--- config.mk ---
export PLATFORM = asap7
export DESIGN_NAME = mem_arbiter
export DESIGN_NICKNAME = d
export VERILOG_FILES = /design/src/rtl/mem_arbiter_pkg.sv /design/src/rtl/rr_arbiter2.sv /design/src/rtl/mem_arbiter.sv
export SDC_FILE = /design/constraint.sdc
export NUM_CORES = 1
export LEC_CHECK = 0
export BUFFER_PORTS_ARGS = -buffer_cell BUFx3_ASAP7_75t_R
export CORE_ASPECT_RATIO = 1.25
export CORE_MARGIN = 1
export CORE_UTILIZATION = 45
export CORNER = BC
export DETAILED_ROUTE_END_ITERATION = 6
export PLACE_DENSITY = 0.81
export SETUP_SLACK_MARGIN = 15.0
export SYNTH_ARGS = -nofsm -noshare
export SYNTH_HDL_FRONTEND = slang
export SYNTH_SLANG_ARGS = --single-unit
--- constraint.sdc ---
# times in ps, capacitances in fF
create_clock -name clk -period 730 [get_ports clk]
set_input_delay 0 -clock clk [delete_from_list [all_inputs] [get_ports clk]]
set_output_delay 0 -clock clk [all_outputs]
set_load 1 [all_outputs]
--- src/rtl/mem_arbiter_pkg.sv ---
// Shared types and constants for the core/loader memory arbiter.
package mem_arbiter_pkg;
  typedef enum logic [1:0] {
    BOOT = 2'd0,
    RUN  = 2'd1,
    LOCK = 2'd2
  } state_e;

  localparam int CORE         = 0;
  localparam int LOADER       = 1;
  localparam int LOCK_MAX_DEF = 16;
endpackage

--- src/rtl/rr_arbiter2.sv ---
// Two-requester round-robin arbiter; pointer holds the index granted last.
module rr_arbiter2
  import mem_arbiter_pkg::*;
(
  input  logic       clk,
  input  logic       reset,
  input  logic [1:0] req_i,
  input  logic [1:0] upd_i,
  output logic [1:0] gnt_o
);
  logic ptr_q, ptr_d;

  // Pointer tracks every grant of the enclosing block, not only its own.
  always_comb begin
    ptr_d = ptr_q;
    if (|upd_i) ptr_d = upd_i[LOADER];
  end

  always_ff @(posedge clk or posedge reset) begin
    if (reset) ptr_q <= 1'b1;
    else       ptr_q <= ptr_d;
  end

  always_comb begin
    gnt_o = 2'b00;
    case (req_i)
      2'b01:   gnt_o = 2'b01;
      2'b10:   gnt_o = 2'b10;
      2'b11:   gnt_o = ptr_q ? 2'b01 : 2'b10;
      default: gnt_o = 2'b00;
    endcase
  end
endmodule

--- src/rtl/mem_arbiter.sv ---
// Single-port memory arbiter between the core and a boot/bulk loader.
module mem_arbiter
  import mem_arbiter_pkg::*;
#(
  parameter int WIDTH    = 32,
  parameter int LOCK_MAX = LOCK_MAX_DEF
) (
  input  logic             clk,
  input  logic             reset,
  input  logic             c_req,
  input  logic             c_we,
  input  logic [WIDTH-1:0] c_addr,
  input  logic [WIDTH-1:0] c_wdata,
  output logic             c_gnt,
  output logic             c_rvalid,
  output logic [WIDTH-1:0] c_rdata,
  input  logic             l_req,
  input  logic             l_we,
  input  logic             l_lock,
  input  logic [WIDTH-1:0] l_addr,
  input  logic [WIDTH-1:0] l_wdata,
  output logic             l_gnt,
  output logic             l_rvalid,
  output logic [WIDTH-1:0] l_rdata,
  input  logic             boot_done,
  output logic             mem_we,
  output logic [WIDTH-1:0] mem_addr,
  output logic [WIDTH-1:0] mem_wdata,
  input  logic [WIDTH-1:0] mem_rdata,
  output logic             core_hold,
  output logic [15:0]      boot_words
);
  state_e           state_q, state_d;
  logic [7:0]       lock_cnt_q, lock_cnt_d;
  logic [15:0]      boot_words_q, boot_words_d;
  logic             c_rv_q, l_rv_q;
  logic [WIDTH-1:0] c_rdata_q, l_rdata_q;
  logic [1:0]       rr_req, rr_gnt, gnt;

  assign rr_req = (state_q == RUN) ? {l_req, c_req} : 2'b00;

  rr_arbiter2 u_rr (
    .clk   (clk),
    .reset (reset),
    .req_i (rr_req),
    .upd_i (gnt),
    .gnt_o (rr_gnt)
  );

  // Reset gates grants combinationally so nothing reaches memory while held.
  always_comb begin
    gnt = 2'b00;
    case (state_q)
      BOOT:    gnt[LOADER] = l_req;
      RUN:     gnt = rr_gnt;
      LOCK:    gnt[LOADER] = l_req;
      default: gnt = 2'b00;
    endcase
    if (reset) gnt = 2'b00;
  end

  assign c_gnt = gnt[CORE];
  assign l_gnt = gnt[LOADER];

  always_comb begin
    mem_we    = 1'b0;
    mem_addr  = '0;
    mem_wdata = '0;
    if (gnt[CORE]) begin
      mem_we    = c_we;
      mem_addr  = c_addr;
      mem_wdata = c_wdata;
    end else if (gnt[LOADER]) begin
      mem_we    = l_we;
      mem_addr  = l_addr;
      mem_wdata = l_wdata;
    end
  end

  always_comb begin
    state_d      = state_q;
    lock_cnt_d   = lock_cnt_q;
    boot_words_d = boot_words_q;
    case (state_q)
      BOOT: begin
        if (gnt[LOADER] && l_we && boot_words_q != 16'hFFFF)
          boot_words_d = boot_words_q + 16'd1;
        if (boot_done) state_d = RUN;
      end
      RUN: begin
        // With LOCK_MAX of 1 the entering grant already exhausts the lock.
        if (gnt[LOADER] && l_lock && LOCK_MAX > 1) begin
          state_d    = LOCK;
          lock_cnt_d = 8'd1;
        end
      end
      LOCK: begin
        if (gnt[LOADER]) lock_cnt_d = lock_cnt_q + 8'd1;
        if (!l_lock || (gnt[LOADER] && (lock_cnt_q + 8'd1) >= 8'(LOCK_MAX))) begin
          state_d    = RUN;
          lock_cnt_d = 8'd0;
        end
      end
      default: state_d = BOOT;
    endcase
  end

  always_ff @(posedge clk or posedge reset) begin
    if (reset) begin
      state_q      <= BOOT;
      lock_cnt_q   <= 8'd0;
      boot_words_q <= 16'd0;
      c_rv_q       <= 1'b0;
      l_rv_q       <= 1'b0;
      c_rdata_q    <= '0;
      l_rdata_q    <= '0;
    end else begin
      state_q      <= state_d;
      lock_cnt_q   <= lock_cnt_d;
      boot_words_q <= boot_words_d;
      c_rv_q       <= gnt[CORE] & ~c_we;
      l_rv_q       <= gnt[LOADER] & ~l_we;
      if (c_rv_q) c_rdata_q <= mem_rdata;
      if (l_rv_q) l_rdata_q <= mem_rdata;
    end
  end

  // Read data passes straight through in the return cycle, then holds.
  assign c_rvalid   = c_rv_q;
  assign l_rvalid   = l_rv_q;
  assign c_rdata    = c_rv_q ? mem_rdata : c_rdata_q;
  assign l_rdata    = l_rv_q ? mem_rdata : l_rdata_q;
  assign core_hold  = (state_q == BOOT);
  assign boot_words = boot_words_q;
endmodule
## Word-level counts from Yosys, hierarchy flattened

Index checks and enable logic that the tools add are counted.

| storage, ports and cells | value |
|---|---|
| bits in registers | 93 |
| bits in latches | 0 |
| RAM bits | 0 |
| bits in read-only memories | 0 |
| memories kept | 0 |

| cells by class | value |
|---|---|
| add/subtract/negate cells | 2 |
| multiply operators | 0 |
| div/mod/pow operators | 0 |
| $lt $le $gt $ge | 1 |
| equality and inequality tests | 10 |
| shifts and indexed selects | 0 |
| mux-type cells | 22 |
| bitwise gates (word level) | 4 |
| reductions and logical operators | 13 |

Operator list:

| kind | number |
|---|---|
| two-way mux 32 bit | 6 |
| two-way mux 8 bit | 3 |
| adder 16 x 1 -> 16 bit, second input constant | 1 |
| inequality test 16 bit, second input constant | 1 |
| case mux 8 bit (2 select lines) | 1 |
| two-way mux 2 bit | 6 |
| case mux 2 bit (3 select lines) | 2 |
| adder 8 x 1 -> 8 bit, second input constant | 1 |
| greater-or-equal comparator 8 x 5 -> 1 bit, second input constant | 1 |
| equality test 2 bit, second input constant | 3 |
| AND reduction 3 bit | 2 |
| equality test 2 x 1 -> 1 bit, second input constant | 2 |
| logical AND 1 bit | 4 |
| inequality test 2 bit, second input constant | 2 |
| OR reduction 2 bit | 2 |
| two-way mux 1 bit | 3 |
| inequality test 3 bit, second input constant | 1 |
| AND 1 bit | 2 |
| logical NOT 2 bit | 1 |
| inequality test 2 x 1 -> 1 bit, second input constant | 1 |
| NOT 1 bit | 2 |
| case mux 1 bit (2 select lines) | 1 |
| AND reduction 2 bit | 1 |
| nonzero test 2 bit | 1 |
| other kinds (2) | 2 |

## Longest topological paths before layout

Gate-level depths: netlist of the first run.

| logic depth | value |
|---|---|
| word-level depth | 10 |
| mapped depth | 6 |
| gate-level depth less buffers | 6 |

## Hierarchy

From an unflattened synthesis of the first run, not the netlist that was laid out.

| unflattened totals | value |
|---|---|
| cell total of the unflattened synthesis | 443 |
| area, all modules | 70.757 um^2 |

Modules (own cells, without submodules):

| module | instances | cells an instance | area an instance (um^2) |
|---|---|---|---|
| mem_arbiter | 1 | 435 | 69.853 |
| rr_arbiter2 | 1 | 8 | 0.904 |

## Worst setup path before layout of the first run

No wires, ideal clock.

| timing | value |
|---|---|
| kind | input -> register |
| start point | in reset |
| end point | reg lock_cnt_q[1] |
| library setup time | 5.7 ps |
| arrival time | 244.7 ps |
| setup slack | 479.5 ps |
| stages | 6 |
| path buffers | 0 |
| cells stage by stage | INVx2 OA211x2 NAND2x1 INVx2 AND5x1 AO221x1 |

| between the ends | value |
|---|---|
| cells in the longest elaborated chain, start to end | 5 |

Ends and longest elaborated chain:

| item | line | RTL |
|---|---|---|
| from (decl) | mem_arbiter.sv:9 | `input logic reset,` |
| two-way mux 2 bit * | mem_arbiter.sv:59 | `if (reset) gnt = 2'b00;` |
| named net l_gnt | mem_arbiter.sv:22 | `output logic l_gnt,` |
| logical AND 1 bit | mem_arbiter.sv:99 | `if (!l_lock \|\| (gnt[LOADER] && (lock_cnt_q + 8'd1) >= 8'(LOCK_MAX))) begin` |
| logical OR 1 bit | mem_arbiter.sv:99 |  |
| inequality test 3 bit (no source line) / two-way mux 8 bit (equally long branches) | n/a |  |
| AND reduction 3 bit (no source line) / case mux 8 bit (2 select lines) (equally long branches) | n/a |  |
| to (signal assigned) | mem_arbiter.sv:119 | `lock_cnt_q <= lock_cnt_d;` |
| to (decl) | mem_arbiter.sv:34 | `logic [7:0] lock_cnt_q, lock_cnt_d;` |

The timed path passes the listed nets; every way through them passes the cells marked *.
A chain may end at the register's enable or synchronous reset.

## Worst setup path in the final report of the first run

| timing | value |
|---|---|
| start point | in reset |
| end point | reg state_q[0] |

| between the ends | value |
|---|---|
| cells in the longest elaborated chain, start to end | 5 |

Ends and longest elaborated chain:

| item | line | RTL |
|---|---|---|
| two-way mux 2 bit * | mem_arbiter.sv:59 |  |
| logical AND 1 bit | mem_arbiter.sv:99 |  |
| logical OR 1 bit | mem_arbiter.sv:99 |  |
| inequality test 2 bit (no source line) | n/a |  |
| AND reduction 3 bit (no source line) * | n/a |  |
| to (signal assigned) | mem_arbiter.sv:118 | `state_q <= state_d;` |
| to (decl) | mem_arbiter.sv:33 | `state_e state_q, state_d;` |

Every way passes the cells marked *; elsewhere a longest branch is shown, timed or not.

==> results of run 1 <==
## metrics by stage
step           utilization  hold slack (ps)  cell area, um^2  instances
5_1_grt              0.777            0.748              120       1150
4_1_cts              0.772            -27.3              119       1140
6_report             0.777             1.86              120       1150
3_3_place_gp         0.671             14.3              103        932
3_5_place_dp         0.671             14.9              103        932
2_1_floorplan            -             2.58             74.9        545
## routing by layer
metal | GRT usage | vias to the layer above | part of all wire
M1 | - | 2715 | -
M2 | 0.287 | 4076 | 0.27
M3 | 0.319 | 897 | 0.51
M4 | 0.0830 | 144 | 0.16
M5 | 0.0549 | 0 | 0.057
M6 | 0 | 0 | 0
M7 | 0 | - | 0
## final timing paths
path                                              to                    from  cells past startpoint
min in group asynchronous  lock_cnt_q[0]$_DFFE_PP0P_                   reset                      3
max                           state_q[0]$_DFFE_PP0P_                   reset                     10
min                           c_rdata_q[7]$_DFF_PP0_            mem_rdata[7]                      6
max reg2reg                   state_q[0]$_DFFE_PP0P_  state_q[0]$_DFFE_PP0P_                      7
min reg2reg                   c_rdata_q[7]$_DFF_PP0_  c_rdata_q[7]$_DFF_PP0_                      1
max in group asynchronous     l_rdata_q[6]$_DFF_PP0_                   reset                      4
## what timing repair did
action / 4_1_cts / 5_1_grt
hold endpoints to repair: 124 / 55
setup buffers: 0 / 0
hold buffers: 192 / 10
## power groups by stage
stage	Clock, mW	Combinational (mW)	Sequential [mW]
2_1_floorplan	0	0.207	0.343
3_3_place_gp	0	0.401	0.347
3_5_place_dp	0	0.407	0.349
4_1_cts	0.108	0.457	0.343
5_1_grt	0.115	0.487	0.350
6_report	0.109	0.471	0.346
## final cells by class
class,instances,area share
clock buffer,11,0.00975
clock inverter,5,0.00353
inverter,32,0.0123
multi-input combinational,290,0.262
sequential,93,0.295
tap,102,0.0249
tie,93,0.0340
timing repair buffer,524,0.359
## kinds of logic after synthesis
group | after synthesis | share of synthesized area
flip-flops | 93 | 0.497
XOR/XNOR | 11 | 0.0263
AO/OA/AOI/OAI | 153 | 0.254
other | 1 | 0.000617
AND/OR/NAND/NOR | 126 | 0.162
buffers and inverters | 69 | 0.0594
## state kept, by name (all words and copies together) (netlist names)
register / cells
lock_cnt_q: 8
c_rvalid: 1
c_rdata_q: 32
u_rr.ptr_q: 1
boot_words: 16
state_q: 2
l_rvalid: 1
l_rdata_q: 32
## tightest hold or removal path, stage by stage
cell and delay [ps]:
BUFx2 11, BUFx2 13, BUFx3 11, BUFx2 13
NAND2x1 8, OAI21x1 7
## synth_stat cells, types with 3 or more instances
| master | number | area share |
|---|---|---|
| AND5x1 | 3 | 0.0049 |
| AND3x2 | 4 | 0.0058 |
| AND3x1 | 6 | 0.0074 |
| XNOR2x2 | 4 | 0.0090 |
| AOI21x1 | 4 | 0.0066 |
| AO32x1 | 65 | 0.11 |
| OA21x2 | 3 | 0.0043 |
| INVx2 | 3 | 0.0025 |
| DFFASRHQNx1 | 93 | 0.50 |
| OA211x2 | 4 | 0.0066 |
| AND4x2 | 5 | 0.0082 |
| XNOR2x1 | 7 | 0.017 |
| INVx1 | 29 | 0.018 |
| BUFx2 | 36 | 0.037 |
| AO21x1 | 4 | 0.0049 |
| NAND2x1 | 71 | 0.088 |
| OAI21x1 | 68 | 0.11 |
| OR4x1 | 4 | 0.0058 |
| OR3x1 | 5 | 0.0062 |
| NOR2x1 | 13 | 0.016 |
| AND2x2 | 8 | 0.0099 |
==> results.toml, run 1 <==
[sta]
worst_pin_slew_ps = 170
max_slew_margin = 0.469
tns_ps = 0
min_period_ps = 298
clock_skew_ps = 3.54
setup_slack_ps = 432
setup_viol = 0
rsz0062_at_grt = "false"
finalHoldViolations = 0
drv_slew = 0
post-route-period-util = 0.408
fmax_ghz = 3.36

[critical_path]
cp-end-kind = "flip-flop"
cp_cell_sequence = "BUFx2 > BUFx3 > INVx2 > OA211x2 > NAND2x1 > INVx2 > NAND2x1 > BUFx2 > AO22x1 > BUFx2"
cpPeakStageDelay_ps = 115
worstSetupStartpointType = "input pin"
crit_type = "in -> reg"
cp_max_fo = 68
worstPathRequired_ps = 764
cp.arrival_ps = 332
crit_family = "compound AO/OA/AOI/OAI gates"
r2r_setup_slack_ps = 460
cp_common_cell = "BUFx2"
crit_path_top_delay_cell = "OA211x2"
path_buf_inv = 6

[run]
maxCapViolCount = 0

[drt]
route.m3.wl_mm = 1.40
ant_nets = 0
wirelength_mm = 2.75
dr_total_vias = 7832
firstDrtPassIters = 4
post-route-drc-count = 0
viasPerCell = 6.81
drt-m2-wl_um = 745
wire_per_inst_um = 2.39
drt_iter0_drc = 123
routed-wl-m4_um = 450

[global_route]
grtUsageTotal = 0.152
grt_pass1_wl_mm = 4.09
grt_max_degree = 69
grt_overflow = 0
grt_pass1_vias = 7287

[floorplan]
rows = 51
boundaryPins = 318
core_um2 = 154
die-height_um = 16.0
die_w_um = 13.2
initial_core_util = 0.461
dieArea_um2 = 212

[yosys]
yosysWarnings = 1
synth.avg_cell_area_um2 = 0.156
ys_seq_elements = 93
synth_ff_type = "DFFASRHQNx1"
synth_area_um2 = 70.9
postSynthCellCount = 453
synthArstFlopShare = 1.00
synth_cell_types = 32
yosysSeqAreaShare = 0.497

[final_layout]
multi_input_area_um2 = 31.4
fillerInstances = 629
seqCellArea_um2 = 35.3
final_nets = 1211
final_common_cell = "BUFx3"
drive_above_1_share = 0.552
final_cell_mix = "322 x BUFx3, 203 x BUFx2, 93 x DFFASRHQNx1, 93 x TIEHIx1, 71 x NAND2x1"
area.growth.synth_to_final_pct = 68.8
antenna_cells = 0

[place]
preCtsSetupSlack_ps = 427
place_congestion = 0.672
numPortBuffers = 317
dp_hpwl_mm = 1.83

[pwr]
cellLeakagePower_nw = 66.5
clockPowerShare = 0.118
swShare = 0.355
p_int_mw = 0.597
power.density_nw_per_um2 = 7740
p_total_mw = 0.926
p_sw_mw = 0.329
ir_drop_uv = 4390
power_frac_comb = 0.508
p_seq_frac = 0.374

[clock_tree]
cts-root-buf = "BUFx4"
clockBufferDepth = 2
cts_made_buffers = 9
htree_num_levels = 3
cts_resized = 0
cts_num_sinks = 93
cts.clk_slew.worst_paths_ps = 19
cts_tree = "done"
worstSkewPairLatency_ps = 48

[hold_path]
min_path_type = "in -> reg"

[run_status]
status = "completed"
Power figures use the tool's default switching activity.
==> run 2: changes to the inputs <==
==> constraint.sdc (replaced) <==
# times in ps, capacitances in fF
create_clock -name clk -period 310 [get_ports clk]
set_input_delay 0 -clock clk [delete_from_list [all_inputs] [get_ports clk]]
set_output_delay 0 -clock clk [all_outputs]
set_load 1 [all_outputs]
==> results.toml, run 2 (same netlist as run 1, synthesis figures left out) <==
[drt]
firstDrtPassIters = 4
top_layer_used = "M7"
wire_per_inst_um = 2.36
drt-m2-wl_um = 717
viasPerCell = 6.72
post-route-drc-count = 0
dr_total_vias = 7820
wirelength_mm = 2.75
route.m3.wl_mm = 1.42
routed-wl-m4_um = 472
ant_nets = 0
drt_iter0_drc = 198

[critical_path]
crit_path_top_delay_cell = "DFFASRHQNx1"
crit_type = "reg -> out"
cpPeakStageDelay_ps = 59
worstPathRequired_ps = 310
critPathLaunch = "state_q[0]$_DFFE_PP0P_"
reg2reg_to = "boot_words[13]$_DFFE_PP0P_"
cp.arrival_ps = 278
r2r_setup_slack_ps = 82
path_buf_inv = 3
ff2ff_path_depth = 5
crit_family = "simple AND/OR/NAND/NOR gates"
cp_num_cells = 6
cp_max_fo = 50
worstSetupStartpointType = "flip-flop"
r2r_start = "boot_words[1]$_DFFE_PP0P_"
cp-end-kind = "output port"
crit_end = "mem_wdata[16]"
cp_cell_sequence = "INVx1 > AND2x2 > AND4x2 > BUFx6f > AO32x1 > BUFx3"

[place]
place_congestion = 0.690
dp_hpwl_mm = 1.86
dp.cells = 935
numPortBuffers = 317

[pwr]
cellLeakagePower_nw = 67.8
power.density_nw_per_um2 = 18200
ir_drop_uv = 9660

[run_status]
status = "completed"

[floorplan]
die-height_um = 16.0
boundaryPins = 318
initial_core_util = 0.461
dieArea_um2 = 212
rows = 51
die_w_um = 13.2
core_um2 = 154

[clock_tree]
htree_num_levels = 3
cts_made_buffers = 9
cts_tree = "done"
cts_num_sinks = 93
clockBufferDepth = 2
cts-root-buf = "BUFx4"
postCtsSetupBuffers = 0
worstSkewPairLatency_ps = 49
cts.clk_slew.worst_paths_ps = 22

[sta]
clock_skew_ps = 3.65
tns_ps = 0
worst_pin_slew_ps = 180
drv_slew = 0
worst_hold_slack_ps = 1.63
min_period_ps = 278
setup_viol = 0
rsz0062_at_grt = "false"
finalHoldViolations = 0
fmax_ghz = 3.59
post-route-period-util = 0.898
max_slew_margin = 0.436

[final_layout]
final_common_cell = "BUFx3"
fin_cells = 1163
area.growth.synth_to_final_pct = 70.8
antenna_cells = 0
fillerInstances = 612
drive_above_1_share = 0.559
final_cell_mix = "321 x BUFx3, 212 x BUFx2, 93 x DFFASRHQNx1, 93 x TIEHIx1, 71 x NAND2x1"
final_nets = 1224

[run]
maxCapViolCount = 0

[global_route]
grt_max_degree = 94
grtUsageTotal = 0.150
grt_overflow = 0
grt_pass1_wl_mm = 4.04
grt_pass1_vias = 7287

[hold_path]
min_path_type = "in -> async"
-- run 2: layout make-up --
type,count,area [um^2],share of cell area
tie,93,4.07,0.0336
sequential,93,35.3,0.291
tap,102,2.97,0.0246
inverter,32,1.47,0.0122
clock buffer,11,1.33,0.0110
clock inverter,5,0.481,0.00397
timing repair buffer,537,44.1,0.364
multi-input combinational,290,31.4,0.259
-- run 2: stage by stage --
| stage | utilization | area, um^2 | power (mW) | worst slack [ps] |
|---|---|---|---|---|
| 2_1_floorplan | - | 74.9 | 1.30 | 59.5 |
| 3_3_place_gp | 0.674 | 104 | 1.76 | 87.6 |
| 3_5_place_dp | 0.674 | 104 | 1.78 | 84.0 |
| 4_1_cts | 0.777 | 120 | 2.16 | 27.9 |
| 5_1_grt | 0.787 | 121 | 2.26 | 28.1 |
| 6_report | 0.787 | 121 | 2.20 | 31.5 |
-- run 2: worst min-delay path: cells and delay by family --
kind	cells	cell delay, ps
buf+inv	6	72
-- run 2: worst min path at each step --
stage,slack (ps),cells past startpoint,startpoint,to
5_1_grt,1,6,reset,state_q[0]$_DFFE_PP0P_
3_3_place_gp,3,2,reset,state_q[0]$_DFFE_PP0P_
4_1_cts,-37,3,l_we,l_rvalid$_DFF_PP0_
6_report,2,6,reset,state_q[0]$_DFFE_PP0P_
2_1_floorplan,3,2,mem_rdata[0],c_rdata_q[0]$_DFF_PP0_
3_5_place_dp,3,2,reset,state_q[0]$_DFFE_PP0P_
-- run 2: what timing repair did --
| item | CTS | global route |
|---|---|---|
| gates resized for setup | 0 | 1 |
| hold endpoints to repair | 167 | 12 |
| hold buffers | 191 | 21 |
| setup endpoints to repair | 0 | 16 |
-- run 2: metal layers --
layer,GRT usage,vias to the layer above
M6,0,2
M4,0.0901,144
M2,0.280,4045
M5,0.0477,2
M7,0,-
M3,0.320,881
M1,-,2746
-- run 2: where the power goes --
group | internal (mW) | switching [mW]
Sequential | 0.687 | 0.130
Combinational | 0.621 | 0.484
Clock | 0.118 | 0.165
Total | 1.43 | 0.779
==> run 3: changes to the inputs <==
--- a/config.mk
+++ b/config.mk
@@ -5,7 +5,7 @@
 export SDC_FILE = /design/constraint.sdc
 export NUM_CORES = 1
 export LEC_CHECK = 0
-export BUFFER_PORTS_ARGS = -buffer_cell BUFx3_ASAP7_75t_R
+export BUFFER_PORTS_ARGS = -buffer_cell BUFx4_ASAP7_75t_R
 export CORE_ASPECT_RATIO = 1.25
 export CORE_MARGIN = 1
 export CORE_UTILIZATION = 45
@@ -13,6 +13,7 @@
 export DETAILED_ROUTE_END_ITERATION = 6
 export PLACE_DENSITY = 0.81
 export SETUP_SLACK_MARGIN = 15.0
+export SLEW_MARGIN = 25
 export SYNTH_ARGS = -nofsm -noshare
 export SYNTH_HDL_FRONTEND = slang
 export SYNTH_SLANG_ARGS = --single-unit
==> results.toml, run 3 (same netlist as run 1, synthesis figures left out) <==
[sta]
finalHoldViolations = 0
post-route-period-util = 0.918
clock_skew_ps = 3.20
max_slew_margin = 0.477
setup_viol = 0
rsz0062_at_grt = "false"
min_period_ps = 285
fmax_ghz = 3.51
worst_pin_slew_ps = 167
tns_ps = 0
drv_slew = 0

[clock_tree]
worstSkewPairLatency_ps = 48
cts_tree = "done"
cts_made_buffers = 9
cts-root-buf = "BUFx4"
cts_num_sinks = 93
clockBufferDepth = 2
postCtsSetupBuffers = 0
htree_num_levels = 3
cts_resized = 0
cts.clk_slew.worst_paths_ps = 21

[run_status]
status = "completed"

[final_layout]
final_nets = 1155
final_common_cell = "BUFx4"
fin_cells = 1093
area.growth.synth_to_final_pct = 70.0
final_cell_mix = "326 x BUFx4, 144 x BUFx2, 93 x DFFASRHQNx1, 93 x TIEHIx1, 71 x NAND2x1"
antenna_cells = 0
fillerInstances = 675
drive_above_1_share = 0.527

[place]
dp_hpwl_mm = 1.87
place_congestion = 0.664
numPortBuffers = 317
dp.cells = 935

[drt]
route.m3.wl_mm = 1.29
post-route-drc-count = 0
drt-m2-wl_um = 701
top_layer_used = "M5"
dr_total_vias = 7409
wirelength_mm = 2.54
viasPerCell = 6.78
ant_nets = 0
wire_per_inst_um = 2.32
routed-wl-m4_um = 424
firstDrtPassIters = 4
drt_iter0_drc = 206

[critical_path]
crit_path_top_delay_cell = "DFFASRHQNx1"
worstSetupStartpointType = "flip-flop"
worstPathRequired_ps = 310
cp_max_fo = 68
crit_type = "reg -> out"
r2r_start = "boot_words[1]$_DFFE_PP0P_"
cp-end-kind = "output port"
r2r_setup_slack_ps = 85
ff2ff_path_depth = 5
cp_cell_sequence = "INVx1 > AND2x2 > AND4x1 > BUFx3 > AO32x1 > BUFx4"
critPathLaunch = "state_q[0]$_DFFE_PP0P_"
cpPeakStageDelay_ps = 58
cp.arrival_ps = 285
reg2reg_to = "boot_words[11]$_DFFE_PP0P_"

[hold_path]
whs_endpoint = "l_rdata_q[4]$_DFF_PP0_"
min_path_type = "in -> reg"
hp-start = "mem_rdata[4]"
hold_depth = 6

[floorplan]
die-height_um = 16.0
die_w_um = 13.2
initial_core_util = 0.461
boundaryPins = 318
core_um2 = 154
dieArea_um2 = 212
rows = 51

[run]
maxCapViolCount = 0

[pwr]
power.density_nw_per_um2 = 17900
cellLeakagePower_nw = 67.6
ir_drop_uv = 10800

[global_route]
grtUsageTotal = 0.142
grt_pass1_wl_mm = 3.81
grt_max_degree = 95
grt_pass1_vias = 7034
grt_overflow = 0
-- run 3: changes by cell type in the layout (fill, tap and decap cells not counted), sizes merged --
| cell | before | now |
|---|---|---|
| INV | 37 | 35 |
| BUF | 548 | 480 |
-- run 3: worst max-delay path: cells and delay by family (launching register included) --
family | cells | cell delay [ps]
buffers and inverters | 3 | 78
flip-flops | 1 | 58
AND/OR/NAND/NOR | 2 | 42
AO/OA/AOI/OAI | 1 | 35
-- run 3: per-layer routing --
layer	global-route usage	vias to the layer above
M1	-	2605
M2	0.257	3898
M3	0.302	764
M4	0.0893	142
M5	0.0487	0
M6	0	0
M7	0	-
-- run 3: how the worst max path moves through the flow --
stage / to / slack [ps] / cells past startpoint
floorplan: lock_cnt_q[1]$_DFFE_PP0P_ / 60 / 6
global placement: boot_words[11]$_DFFE_PP0P_ / 90 / 5
detailed placement: boot_words[11]$_DFFE_PP0P_ / 87 / 5
CTS: mem_wdata[25] / 37 / 6
global route: mem_wdata[25] / 23 / 6
finish: mem_wdata[25] / 25 / 6
-- run 3: power by group --
part | internal (mW) | total [mW] | leakage [nW] | switching [mW]
clock | 0.115 | 0.264 | 1.27 | 0.149
combinational | 0.635 | 1.08 | 55.6 | 0.443
sequential | 0.687 | 0.812 | 10.8 | 0.124
-- run 3: repair_timing --
item                                   4_1_cts  5_1_grt
hold buffers                               142        1
setup endpoints to repair                    0        0
endpoints found under the hold margin      129       11
-- run 3: cell type report --
| class | count | area (um^2) | share of cell area |
|---|---|---|---|
| tie | 93 | 4.07 | 0.0338 |
| clock buffer | 12 | 1.40 | 0.0116 |
| clock inverter | 3 | 0.233 | 0.00194 |
| multi-input combinational | 290 | 31.4 | 0.260 |
| timing repair buffer | 468 | 43.7 | 0.363 |
| sequential | 93 | 35.3 | 0.293 |
| inverter | 32 | 1.47 | 0.0122 |
| tap | 102 | 2.97 | 0.0247 |
-- run 3: through the flow --
step | power, mW | instance area [um^2] | utilization | hold slack [ps] | worst slack (ps)
after global placement | 1.83 | 108 | 0.704 | 20.6 | 89.7
after detailed placement | 1.85 | 108 | 0.704 | 21.0 | 87.3
after floorplan | 1.30 | 74.9 | - | 2.58 | 59.5
final | 2.15 | 120 | 0.783 | 4.08 | 25.4
after CTS | 2.14 | 120 | 0.782 | 3.18 | 37.4
after global routing | 2.21 | 120 | 0.783 | 3.63 | 22.8
